### config.mk
export PLATFORM = asap7
export DESIGN_NAME = uart_rx_ctrl
export DESIGN_NICKNAME = d
export VERILOG_FILES = /design/src/rtl/uart_rx_ctrl.sv
export SDC_FILE = /design/constraint.sdc
export NUM_CORES = 1
export LEC_CHECK = 0
export BUFFER_PORTS_ARGS = -buffer_cell BUFx4_ASAP7_75t_R
export CORE_ASPECT_RATIO = 1.2
export CORE_MARGIN = 0.75
export CORE_UTILIZATION = 63
export CORNER = WC
export CTS_CLUSTER_DIAMETER = 15
export DETAILED_ROUTE_END_ITERATION = 7
export GPL_ROUTABILITY_DRIVEN = 0
export GPL_TIMING_DRIVEN = 0
export HOLD_SLACK_MARGIN = 5.0
export PLACE_DENSITY = 0.86
export SLEW_MARGIN = 20
export SYNTH_ARGS = -nofsm -noshare
export SYNTH_HDL_FRONTEND = slang
export SYNTH_SLANG_ARGS = --single-unit
### constraint.sdc
# times in ps, capacitances in fF
create_clock -name clk -period 805 [get_ports clk]
set_clock_uncertainty 20 [all_clocks]
set_input_delay 161 -clock clk [delete_from_list [all_inputs] [get_ports clk]]
set_output_delay 161 -clock clk [all_outputs]
set_load 5 [all_outputs]
### src/rtl/uart_rx_ctrl.sv
// UART receive sequencer: 16x oversampled start qualification, LSB-first data, optional parity, stop.
// Build option UART_RX_MAJORITY_EN: 2-of-3 majority vote over the ticks ending at each sample point.
module uart_rx_ctrl #(
  parameter int OVS    = 16,
  parameter int DATA_W = 8
) (
  input  logic              clk,
  input  logic              rst,
  input  logic              baud_tick,
  input  logic              rx_in,
  input  logic [1:0]        parity_type,
  output logic [DATA_W-1:0] data,
  output logic              start_bit,
  output logic              parity_bit,
  output logic              stop_bit,
  output logic [1:0]        parity_type_q,
  output logic              recieved_flag,
  output logic              busy
);

  // state  | meaning
  // IDLE   | line idle, waiting for a low sample on a baud tick
  // START  | counting to the middle of the start bit, then qualify it
  // DATA   | sampling DATA_W bits at the middle of each bit, LSB first
  // PARITY | sampling the parity bit (even/odd frames only)
  // STOP   | sampling the stop bit, publishing the frame fields
  // DONE   | one-cycle recieved_flag strobe, then back to IDLE

  localparam int TW = $clog2(OVS);
  localparam int BW = (DATA_W > 1) ? $clog2(DATA_W) : 1;
  localparam logic [TW-1:0] T_MID  = TW'(OVS / 2 - 1);
  localparam logic [TW-1:0] T_LAST = TW'(OVS - 1);
  localparam logic [BW-1:0] B_LAST = BW'(DATA_W - 1);

  typedef enum logic [2:0] {
    S_IDLE,
    S_START,
    S_DATA,
    S_PARITY,
    S_STOP,
    S_DONE
  } state_t;

  state_t            state;
  logic [TW-1:0]     tick_cnt;
  logic [BW-1:0]     bit_cnt;
  logic [DATA_W-1:0] shreg;
  logic              par_s;
  logic [1:0]        frame_pt;
  logic              samp;
  logic              parity_en;
  logic              at_last;

`ifdef UART_RX_MAJORITY_EN
  // hist[0] holds rx_in from the previous tick, hist[1] from the one before.
  logic [1:0] hist;

  always_ff @(posedge clk) begin
    if (rst) begin
      hist <= 2'b11;
    end else if (baud_tick) begin
      hist <= {hist[0], rx_in};
    end
  end

  assign samp = (hist[1] & hist[0]) | (hist[1] & rx_in) | (hist[0] & rx_in);
`else
  assign samp = rx_in;
`endif

  assign parity_en = frame_pt[0] ^ frame_pt[1];
  assign at_last   = baud_tick && (tick_cnt == T_LAST);

  always_ff @(posedge clk) begin
    if (rst) begin
      state         <= S_IDLE;
      tick_cnt      <= '0;
      bit_cnt       <= '0;
      shreg         <= '0;
      par_s         <= 1'b0;
      frame_pt      <= 2'b00;
      data          <= '0;
      start_bit     <= 1'b0;
      parity_bit    <= 1'b0;
      stop_bit      <= 1'b1;
      parity_type_q <= 2'b00;
      recieved_flag <= 1'b0;
      busy          <= 1'b0;
    end else begin
      recieved_flag <= 1'b0;
      case (state)
        S_IDLE: begin
          if (baud_tick && !rx_in) begin
            state    <= S_START;
            busy     <= 1'b1;
            tick_cnt <= '0;
            bit_cnt  <= '0;
            frame_pt <= parity_type;
          end
        end

        S_START: begin
          if (baud_tick) begin
            if (tick_cnt == T_MID) begin
              tick_cnt <= '0;
              if (samp) begin
                // Too short to be a start bit: drop it and leave the outputs alone.
                state <= S_IDLE;
                busy  <= 1'b0;
              end else begin
                start_bit <= 1'b0;
                state     <= S_DATA;
              end
            end else begin
              tick_cnt <= tick_cnt + 1'b1;
            end
          end
        end

        S_DATA: begin
          if (at_last) begin
            shreg[bit_cnt] <= samp;
            tick_cnt       <= '0;
            if (bit_cnt == B_LAST) begin
              bit_cnt <= '0;
              if (parity_en) begin
                state <= S_PARITY;
              end else begin
                par_s <= 1'b0;
                state <= S_STOP;
              end
            end else begin
              bit_cnt <= bit_cnt + 1'b1;
            end
          end else if (baud_tick) begin
            tick_cnt <= tick_cnt + 1'b1;
          end
        end

        S_PARITY: begin
          if (at_last) begin
            par_s    <= samp;
            tick_cnt <= '0;
            state    <= S_STOP;
          end else if (baud_tick) begin
            tick_cnt <= tick_cnt + 1'b1;
          end
        end

        S_STOP: begin
          if (at_last) begin
            // Fields are published together so errorch never sees a half-updated frame.
            data          <= shreg;
            parity_bit    <= par_s;
            stop_bit      <= samp;
            parity_type_q <= frame_pt;
            recieved_flag <= 1'b1;
            tick_cnt      <= '0;
            state         <= S_DONE;
          end else if (baud_tick) begin
            tick_cnt <= tick_cnt + 1'b1;
          end
        end

        S_DONE: begin
          tick_cnt <= '0;
          busy     <= 1'b0;
          state    <= S_IDLE;
        end

        default: begin
          tick_cnt <= '0;
          busy     <= 1'b0;
          state    <= S_IDLE;
        end
      endcase
    end
  end

endmodule

### Yosys cells after proc, flatten, opt, wreduce, memory -nomap -nowiden

Index checks and enable logic that the tools add are counted.
W data, S select, Z words.

* input port bits: 6
* word-level logic and storage cells: 87
* register bits: 35
* output and inout port bits: 15

* reductions and logical operators: 17
* bitwise gates (word level): 3
* mux-type cells: 34
* add/sub/neg operators: 2
* $lt $le $gt $ge: 2
* equality and inequality tests: 17

Operators with widths (number)
* $mux W3: 11
* $mux W4: 5
* $ne A2 B2 Y1 const B: 9
* $pmux W3 S5: 1
* $pmux W4 S3: 1
* $mux W1: 10
* $reduce_and A5 Y1: 2
* $bwmux W8: 1
* $reduce_and A7 Y1: 1
* $eq A3 B2 Y1 const B: 2
* $eq A3 B3 Y1 const B: 2
* $pmux W3 S2: 1
* $reduce_and A2 Y1: 3
* $reduce_and A3 Y1: 2
* $add A4 B1 Y4 const B: 1
* $eq A4 B3 Y1 const B: 1
* $eq A4 B4 Y1 const B: 1
* $lt A3 B4 Y1 const B: 1
* $reduce_bool A2 Y1: 2
* $add A3 B1 Y3 const B: 1
* $demux W1 S3: 1
* $eq A3 B1 Y1 const B: 1
* $ge A3 B1 Y1 const B: 1
* $logic_and A1 B1 Y1: 3
* other kinds (10): 11

### Logic depth before layout (Yosys ltp)

Gate-level depths: netlist of the first run.

* word-level depth: 5
* gate-level depth with buffers: 8
* depth with buffers taken out: 5

### Worst setup path after synthesis of the first run

OpenSTA, ideal clock, no wires.

* path kind: in2reg
* start point: input port baud_tick
* end point: register shreg[1]
* buffers on the path: 2
* arrival: 416.9 ps
* required time: 758.1 ps
* setup slack: 341.3 ps
* library setup time: 26.9 ps
* stages: 7
* cells stage by stage: INVx1 -> OR3x2 -> BUFx6f -> OR4x1 -> NAND2x1 -> OA211x2 -> BUFx6f

* cells in the longest elaborated chain, start to end: 2

Ends and longest elaborated chain
* start, declared: RTL line 9 `input logic baud_tick,`
* $logic_and A1 B1 Y1: RTL line 72 `assign at_last = baud_tick && (tick_cnt == T_LAST);`
* $reduce_and A2 Y1 (no line)
* end signal, assigned by index: RTL line 122 `shreg[bit_cnt] <= samp;`
* end, declared: RTL line 47 `logic [DATA_W-1:0] shreg;`

Every way passes these cells.
A chain may end at the register's enable or synchronous reset.

### Final worst setup path of the first run

* start point: register state[0]
* end point: register data[6]

* cells in the longest elaborated chain, start to end: 2

Ends and longest elaborated chain
* start, declared: RTL line 44 `state_t state;`
* start signal, assigned: RTL line 76 `state <= S_IDLE;`
* start signal, assigned: RTL line 94 `state <= S_START;`
* start signal, assigned: RTL line 108 `state <= S_IDLE;`
* $eq A3 B3 Y1: RTL line 91 `case (state)`
* $reduce_and A2 Y1 (no line)
* end signal, assigned: RTL line 153 `data <= shreg;`
* end, declared: RTL line 12 `output logic [DATA_W-1:0] data,`

Every way passes these cells.

==> results of run 1 <==
through the flow:
stage | worst slack, ps | hold slack [ps]
finish | 314 | 78.4
detailed placement | 278 | 78.7
global route | 293 | 81.3
floorplan | 341 | 74.0
CTS | 313 | 79.0
global placement | 278 | 78.0
routing by layer:
layer,global-route usage [%],vias up,wire (um)
M1,-,782,-
M2,16.7,1009,161
M3,18.1,76,217
M4,2.70,15,27
M5,3.05,0,11
M6,0,0,0
M7,0,-,0
cell type report:
cell class	count	area, um^2
Fill cell	216	10.4
Tap cell	52	1.52
Multi-Input combinational cell	123	13.0
Timing Repair Buffer	18	1.84
Sequential cell	35	10.2
Inverter	25	1.09
Buffer	36	3.22
Tie cell	1	0.0437
Clock buffer	8	0.671
cells in the mapped netlist (all sizes together):
master,count,share of area [%]
DFFHQN,35,37
OR3,8,2.6
INV,25,4.0
OAI21,2,0.84
NAND2,28,8.9
AOI221,1,0.74
OA211,23,9.7
AND4,5,1.8
OR4,5,1.9
AOI211,4,2.5
NAND3,1,0.58
NOR3,1,0.58
OR5,5,2.4
OR2,3,0.95
XNOR2,2,1.2
AOI21,5,2.1
OA21,8,3.0
AO21,8,2.5
OA22,2,1.1
TIELO,1,0.16
NOR2,6,1.9
AND3,4,1.3
BUF,36,12
AND2,1,0.32
AND5,1,0.42
state kept, by name (all words and copies together), names as in the netlist:
register / count
recieved_flag: 1
state: 3
tick_cnt: 4
busy: 1
stop_bit: 1
parity_bit: 1
frame_pt: 2
shreg: 8
par_s: 1
data: 8
parity_type_q: 2
bit_cnt: 3
cell families after synthesis:
group                     share of synthesized area (%)
and+or+nand+nor                                    23.6
buffers and inverters                              15.6
AOI/OAI and AO/OA                                  22.5
DFF                                                37.0
xor gates and xnor gates                           1.16
other                                             0.158
path summary, 6_finish.rpt:
path | start | end | cells after the start
worst min-delay path | state[1] | state[1] | 1
worst min register to register | state[1] | state[1] | 1
worst max-delay path | state[0] | data[6] | 7
worst max register to register | state[0] | data[6] | 7
critical path, delay by kind of cell, from the launching register on:
| family | cells | cell delay [ps] |
|---|---|---|
| AO/OA/AOI/OAI | 1 | 41 |
| AND/OR/NAND/NOR | 4 | 210 |
| flip-flops | 1 | 114 |
| buffers and inverters | 2 | 84 |
power by group:
group,internal [mW],switching [mW]
registers,0.0443,0.00232
logic,0.0154,0.0190
clock network,0.00940,0.0129
==> impl_metrics.tcl, run 1 <==
set metrics [dict create \
    status "finished clean" \
    syn_nets 226 \
    power.density_nw_per_um2 3280 \
    wirelength_um 418 \
    diodes 0 \
    min-delay-path-class "register to register" \
    root_buffer "BUFx2" \
    path_class "register to register" \
    h-tree-depth 2 \
    syn_area_per_cell_um2 0.126 \
    grt_setup_unrepaired "no" \
    drt-pass1-iter-count 2 \
    synth_warnings 1 \
    tightest_slew_ps 109 \
    die_y_um 8.75 \
    ff2ff_setup_slack_ps 314 \
    vias_per_cell 6.32 \
    critPathCaptureType "register" \
    ctsHoldBuffers 0 \
    synth_area_um2 27.6 \
    clock_path_buffers 2 \
    drv_cap 0 \
    ys_seq_area_share_pct 37.0 \
    ys_ff_latch 35 \
    vdd_drop_max_v 0.000702 \
    wire_per_inst_um 1.40 \
    ios 21 \
    dieArea_um2 66.0 \
    setup.worst_path.start_class "register" \
    tritoncts "done" \
    cp_max_fo 10 \
    area_delta_synth_final_pct 14.6 \
    utilization_pct 75.2 \
    stdcell_count 298 \
    insertion_delay_ps 77 \
    grt_pass1_wl_um 718 \
    power_leakage_nw 461 \
    period_share_pct 61.0 \
    max_freq_mhz 2040 \
    drv_slew 0 \
    grt_pass1_vias 1687 \
    netlist_instances 220 \
    clk_pin_slew_ps 48 \
    die_w_um 7.54 \
    totalNegativeSetupSlack_ps 0 \
    dp_cells 290 \
    dp_hpwl_um 326 \
    drive_gt1_share_pct 43.9 \
    arrival_ps 528 \
    numCtsBuffers 5 \
    post-cts-setup-buffers 0 \
    track_usage_pct 8.40 \
    post_cts_resized 0 \
    cp.required_ps 842 \
    layout_common_cells "DFFHQNx1, BUFx2, NAND2x1" \
    core_area_um2 42.1 \
    rows 26 \
    power_mw 0.104 \
    first_iter_violations 30 \
    start_util_pct 65.6 \
    finalSetupViolCount 0 \
    slew_headroom_pct 66.1 \
    design_area_um2 31.6 \
    grt_remaining_overflow 0 \
    final_nets 251 \
    ys_types 31 \
    period_needed_ps 491 \
    layout_commonest_cell "DFFHQNx1" \
    ant_nets 0 \
    vias 1882 \
    cts.sinks 35 \
    crit_path_max_incr_delay_ps 114 \
    dpl-instance-area_um2 31.0 \
    io_buffers 18 \
    hold_viol_final 0 \
    cp_cell_sequence "NAND2x1, NOR2x1, AND2x2, BUFx2, NAND2x1, OA211x2, BUFx2" \
    drc 0 \
    grt_start_max_net_pins 11 \
    cp_slowest_cell "DFFHQNx1" \
]
No activity file was read; power rests on OpenSTA's default activity.
==> run 2, diff against run 1 <==
Settings changed: CORE_UTILIZATION 63 to 53, PLACE_DENSITY 0.86 to 0.77.
Clock period 805 ps to 427 ps, I/O delays scaled along.
==> run 2 against run 1 <==
Net effect:
- the run now ends with negative setup slack unresolved
- worst hold slack worse by 69 ps
- die area is 15% higher
- setup slack worse by 340 ps
- non-clock buffer count is 17 higher
- highest routed layer unchanged
- critical path type unchanged
- final area is 7.0% higher
- first-iteration DRC count is 67% higher
- largest power group unchanged
==> impl_metrics.tcl, run 2 (synthesis results as in run 1) <==
set metrics [dict create \
    status "complete, but fails checks" \
    failed_checks "negative setup slack" \
    numCtsBuffers 5 \
    arrival_ps 490 \
    power_mw 0.213 \
    vias_per_cell 6.09 \
    dp_hpwl_um 334 \
    grt_setup_unrepaired "yes" \
    max_freq_mhz 2210 \
    hold_start "rst" \
    clk_pin_slew_ps 52 \
    min-delay-path-class "input pin to register" \
    power_leakage_nw 514 \
    cts.sinks 35 \
    reg2reg_to "bit_cnt[0]" \
    drv_cap 0 \
    cp_cell_sequence "OR3x1, OR3x2, BUFx6f, BUFx6f, BUFx6f, OR3x1, OA21x2, NOR2x1" \
    stdcell_count 321 \
    start_util_pct 54.0 \
    period_share_pct 106 \
    slew_headroom_pct 70.8 \
    die_w_um 8.09 \
    cp_slowest_cell "DFFHQNx1" \
    crit_top_cell "BUFx6f" \
    wl_m4_um 34 \
    setup_ws_ps -25.5 \
    largest_registers "data: 8 flops, shreg: 8 flops, tick_cnt: 4 flops" \
    tightest_slew_ps 93.3 \
    dieArea_um2 76.1 \
    layout_common_cells "BUFx2, DFFHQNx1, NAND2x1" \
    wl_m2_um 171 \
    highest-signal-layer "M5" \
    clock_path_buffers 2 \
    rows 29 \
    layout_commonest_cell "BUFx2" \
    first_iter_violations 50 \
    io_buffers 18 \
    grt_start_max_net_pins 12 \
    ff2ff_setup_slack_ps -25 \
    min_to "bit_cnt[1]" \
    crit_family "simple AND/OR/NAND/NOR gates" \
    grt_pass1_vias 1847 \
    diodes 0 \
    finalSetupViolCount 11 \
    wl_m3_um 259 \
    rr_worst_depth 8 \
    area_delta_synth_final_pct 22.6 \
    ant_nets 0 \
    path_buf_inv 3 \
    critPathCaptureType "register" \
    path_class "register to register" \
    drc 0 \
    die_y_um 9.41 \
    h-tree-depth 2 \
    grt_remaining_overflow 0 \
    cp.required_ps 464 \
    cp_max_fo 6 \
    wire_per_inst_um 1.49 \
    core_area_um2 51.2 \
    reg2reg_from "tick_cnt[2]" \
    ios 21 \
    final_nets 268 \
    vias 1956 \
    period_needed_ps 452 \
    root_buffer "BUFx2" \
    track_usage_pct 8.22 \
    wirelength_um 479 \
    grt_pass1_wl_um 802 \
    power.density_nw_per_um2 6300 \
    hold_depth 2 \
    ctsHoldBuffers 0 \
    insertion_delay_ps 78 \
    vdd_drop_max_v 0.00157 \
    setup.worst_path.start_class "register" \
    dp_cells 296 \
    drv_slew 0 \
    hold_viol_final 0 \
    drive_gt1_share_pct 49.4 \
    crit_path_max_incr_delay_ps 106 \
    tritoncts "done" \
    drt-pass1-iter-count 2 \
]
run 2: worst max-delay path by stage:
stage                      from  slack, ps         end  cells past startpoint
floorplan           tick_cnt[0]        -24    shreg[1]                      8
global placement    tick_cnt[1]        -45    shreg[1]                      7
detailed placement  tick_cnt[1]        -46    shreg[1]                      7
CTS                 tick_cnt[0]        -29  bit_cnt[0]                      9
global route        tick_cnt[2]        -33  bit_cnt[0]                      8
finish              tick_cnt[2]        -25  bit_cnt[0]                      8
run 2: report_power, final:
group	total (mW)	internal, mW	leakage [nW]	switching [mW]
Combinational	0.0788	0.0380	412	0.0404
Clock	0.0469	0.0211	11.9	0.0258
Sequential	0.0876	0.0835	89.7	0.00395
run 2: what timing repair did:
action / 4_1_cts / 5_1_grt
cloned: 1 / 0
endpoints found under the setup margin: 21 / 24
gates resized for setup: 19 / 3
pin swaps: 26 / 14
setup buffers: 19 / 7
run 2: area by class of cell:
type / count / area (um^2)
tie cells: 1 / 0.0437
well taps: 58 / 1.69
plain buffers: 26 / 2.54
multi-input cells: 123 / 13.3
inverters: 25 / 1.11
clock buffers: 7 / 0.685
clock inverters: 1 / 0.0729
repair buffers: 45 / 4.26
fillers: 270 / 17.3
flip-flops and latches: 35 / 10.2
run 2: stage by stage:
step | instance area (um^2) | hold slack [ps] | util, % | setup TNS, ps | setup WS (ps)
final | 33.9 | 9.80 | 66.2 | -115 | -25.5
after floorplan | 27.7 | 74.4 | - | -131 | -23.8
after global routing | 33.9 | 6.80 | 66.2 | -200 | -33.1
after CTS | 33.5 | 9.22 | 65.5 | -294 | -28.6
after detailed placement | 31.2 | 79.8 | 61.1 | -577 | -45.9
after global placement | 31.2 | 77.6 | 61.1 | -510 | -44.5
run 2: layer usage:
layer,GRT usage [%],vias to the layer above
M7,0,-
M6,0,0
M5,2.51,0
M4,2.27,21
M3,18.5,91
M2,16.2,1028
M1,-,816
==> run 3, diff against run 2 <==
Settings changed: PLACE_DENSITY 0.77 to 0.78.
==> run 3 against run 2 <==
Net effect:
- the run still ends with negative setup slack unresolved
- non-clock buffer count shrank 11
- cell count shrank 3.7%
- combinational power shrank 1%
- die area is the same
- register-to-register slack gained 9 ps
- clock power shrank 5.5%
- first-iteration DRC count shrank 60%
- global-route usage shrank 0.39 points
- wire length shrank 5.8%
- total power shrank 1.7%
- via count shrank 4.0%
- clock-buffer cell count is the same
==> impl_metrics.tcl, run 3 (synthesis results as in run 1) <==
set metrics [dict create \
    status "complete, but fails checks" \
    failed_checks "negative setup slack" \
    power_leakage_nw 472 \
    wire_per_inst_um 1.46 \
    layout_common_cells "DFFHQNx1, BUFx2, NAND2x1" \
    core_area_um2 51.2 \
    vias 1878 \
    insertion_delay_ps 75 \
    power.density_nw_per_um2 6440 \
    period_needed_ps 444 \
    cts.sinks 35 \
    grt_pass1_wl_um 766 \
    die_y_um 9.41 \
    cp_max_fo 6 \
    finalSetupViolCount 10 \
    numCtsBuffers 5 \
    fill_cells 293 \
    diodes 0 \
    setup.worst_path.start_class "register" \
    grt_pass1_vias 1833 \
    ant_nets 0 \
    drv_slew 0 \
    tightest_slew_ps 92.3 \
    rows 29 \
    wirelength_um 451 \
    cp.required_ps 459 \
    hold_viol_final 0 \
    grt_setup_unrepaired "yes" \
    period_share_pct 104 \
    pre_cts_slack_ps -39.2 \
    clk_pin_slew_ps 49 \
    power_mw 0.210 \
    start_util_pct 54.0 \
    multiInputGateArea_um2 13.2 \
    root_buffer "BUFx2" \
    grt_start_max_net_pins 11 \
    die_w_um 8.09 \
    wl_m3_um 241 \
    area_delta_synth_final_pct 17.9 \
    ctsHoldBuffers 0 \
    dp_cells 296 \
    path_class "register to register" \
    dpl-instance-area_um2 31.2 \
    max_freq_mhz 2250 \
    layout_commonest_cell "DFFHQNx1" \
    ios 21 \
    vias_per_cell 6.08 \
    ff_latch_area_um2 10.2 \
    arrival_ps 475 \
    critPathCaptureType "register" \
    vdd_drop_max_v 0.00131 \
    cp_slowest_cell "DFFHQNx1" \
    cp_cell_sequence "BUFx6f, OR3x1, OR3x2, BUFx6f, BUFx6f, OR5x2, AOI21x1" \
    first_iter_violations 20 \
    clock_path_buffers 2 \
    drv_cap 0 \
    largest_registers "data: 8 flops, shreg: 8 flops, tick_cnt: 4 flops" \
    slew_headroom_pct 71.2 \
    h-tree-depth 2 \
    drive_gt1_share_pct 47.0 \
    dieArea_um2 76.1 \
    path_buf_inv 3 \
    drt-pass1-iter-count 3 \
    crit_path_max_incr_delay_ps 89 \
    stdcell_count 309 \
    grt_remaining_overflow 0 \
    path_depth 7 \
    track_usage_pct 7.83 \
    crit_top_cell "BUFx6f" \
    setup_ws_ps -16.8 \
    wl_m4_um 20 \
    design_area_um2 32.6 \
    tritoncts "done" \
    final_nets 257 \
    hold_depth 2 \
    dp_hpwl_um 322 \
    io_buffers 18 \
    min-delay-path-class "input pin to register" \
    rr_worst_depth 7 \
    wl_m2_um 175 \
    crit_family "simple AND/OR/NAND/NOR gates" \
    drc 0 \
]
## run 3: changes by cell type in the layout (fill, tap and decap cells not counted), sizes merged
cell  previous run  this run
BUF             78        67
INV             26        25
## run 3: routing by layer
metal / up-vias / track usage, % / share of wire, %
M5: 0 / 2.57 / 3.1
M6: 0 / 0 / 0
M7: - / 0 / 0
M1: 793 / - / -
M3: 59 / 17.8 / 53
M4: 17 / 2.48 / 4.4
M2: 1009 / 14.8 / 39
## run 3: worst paths after layout
check / startpoint / end / slack, ps
max: tick_cnt[0] / par_s / -17
min: rst / bit_cnt[1] / 13
max reg2reg: tick_cnt[0] / par_s / -17
min reg2reg: busy / busy / 81
## run 3: final cells by class
type	instances	area share, %
Buffer	28	7.79
Multi-Input combinational cell	123	40.5
Tap cell	58	5.19
Inverter	25	3.45
Clock buffer	7	2.10
Tie cell	1	0.134
Sequential cell	35	31.3
Timing Repair Buffer	32	9.49
## run 3: metrics by stage
stage	hold WS (ps)	util, %	TNS [ps]
final	12.6	63.6	-93.5
after global routing	6.30	63.6	-218
after CTS	10.6	62.9	-145
after detailed placement	82.3	61.1	-539
after global placement	81.5	61.1	-502
after floorplan	74.4	-	-131
## run 3: repair_timing
action	CTS	global route
setup buffers	11	3
pin swaps	31	15
resized for setup	9	6
endpoints found under the setup margin	20	23
## run 3: worst reg2reg max path, stage by stage (launching register included)
cell and delay (ps):
DFFHQNx1 89, BUFx6f 35, OR3x1 46, OR3x2 68, BUFx6f 38, BUFx6f 27
OR5x2 78, AOI21x1 20
## run 3: power by group
part	leakage, nW	internal (mW)	switching [mW]	total [mW]
combinational	371	0.0368	0.0408	0.0779
sequential	89.7	0.0836	0.00389	0.0876
clock	10.8	0.0203	0.0239	0.0443
total	472	0.141	0.0686	0.210
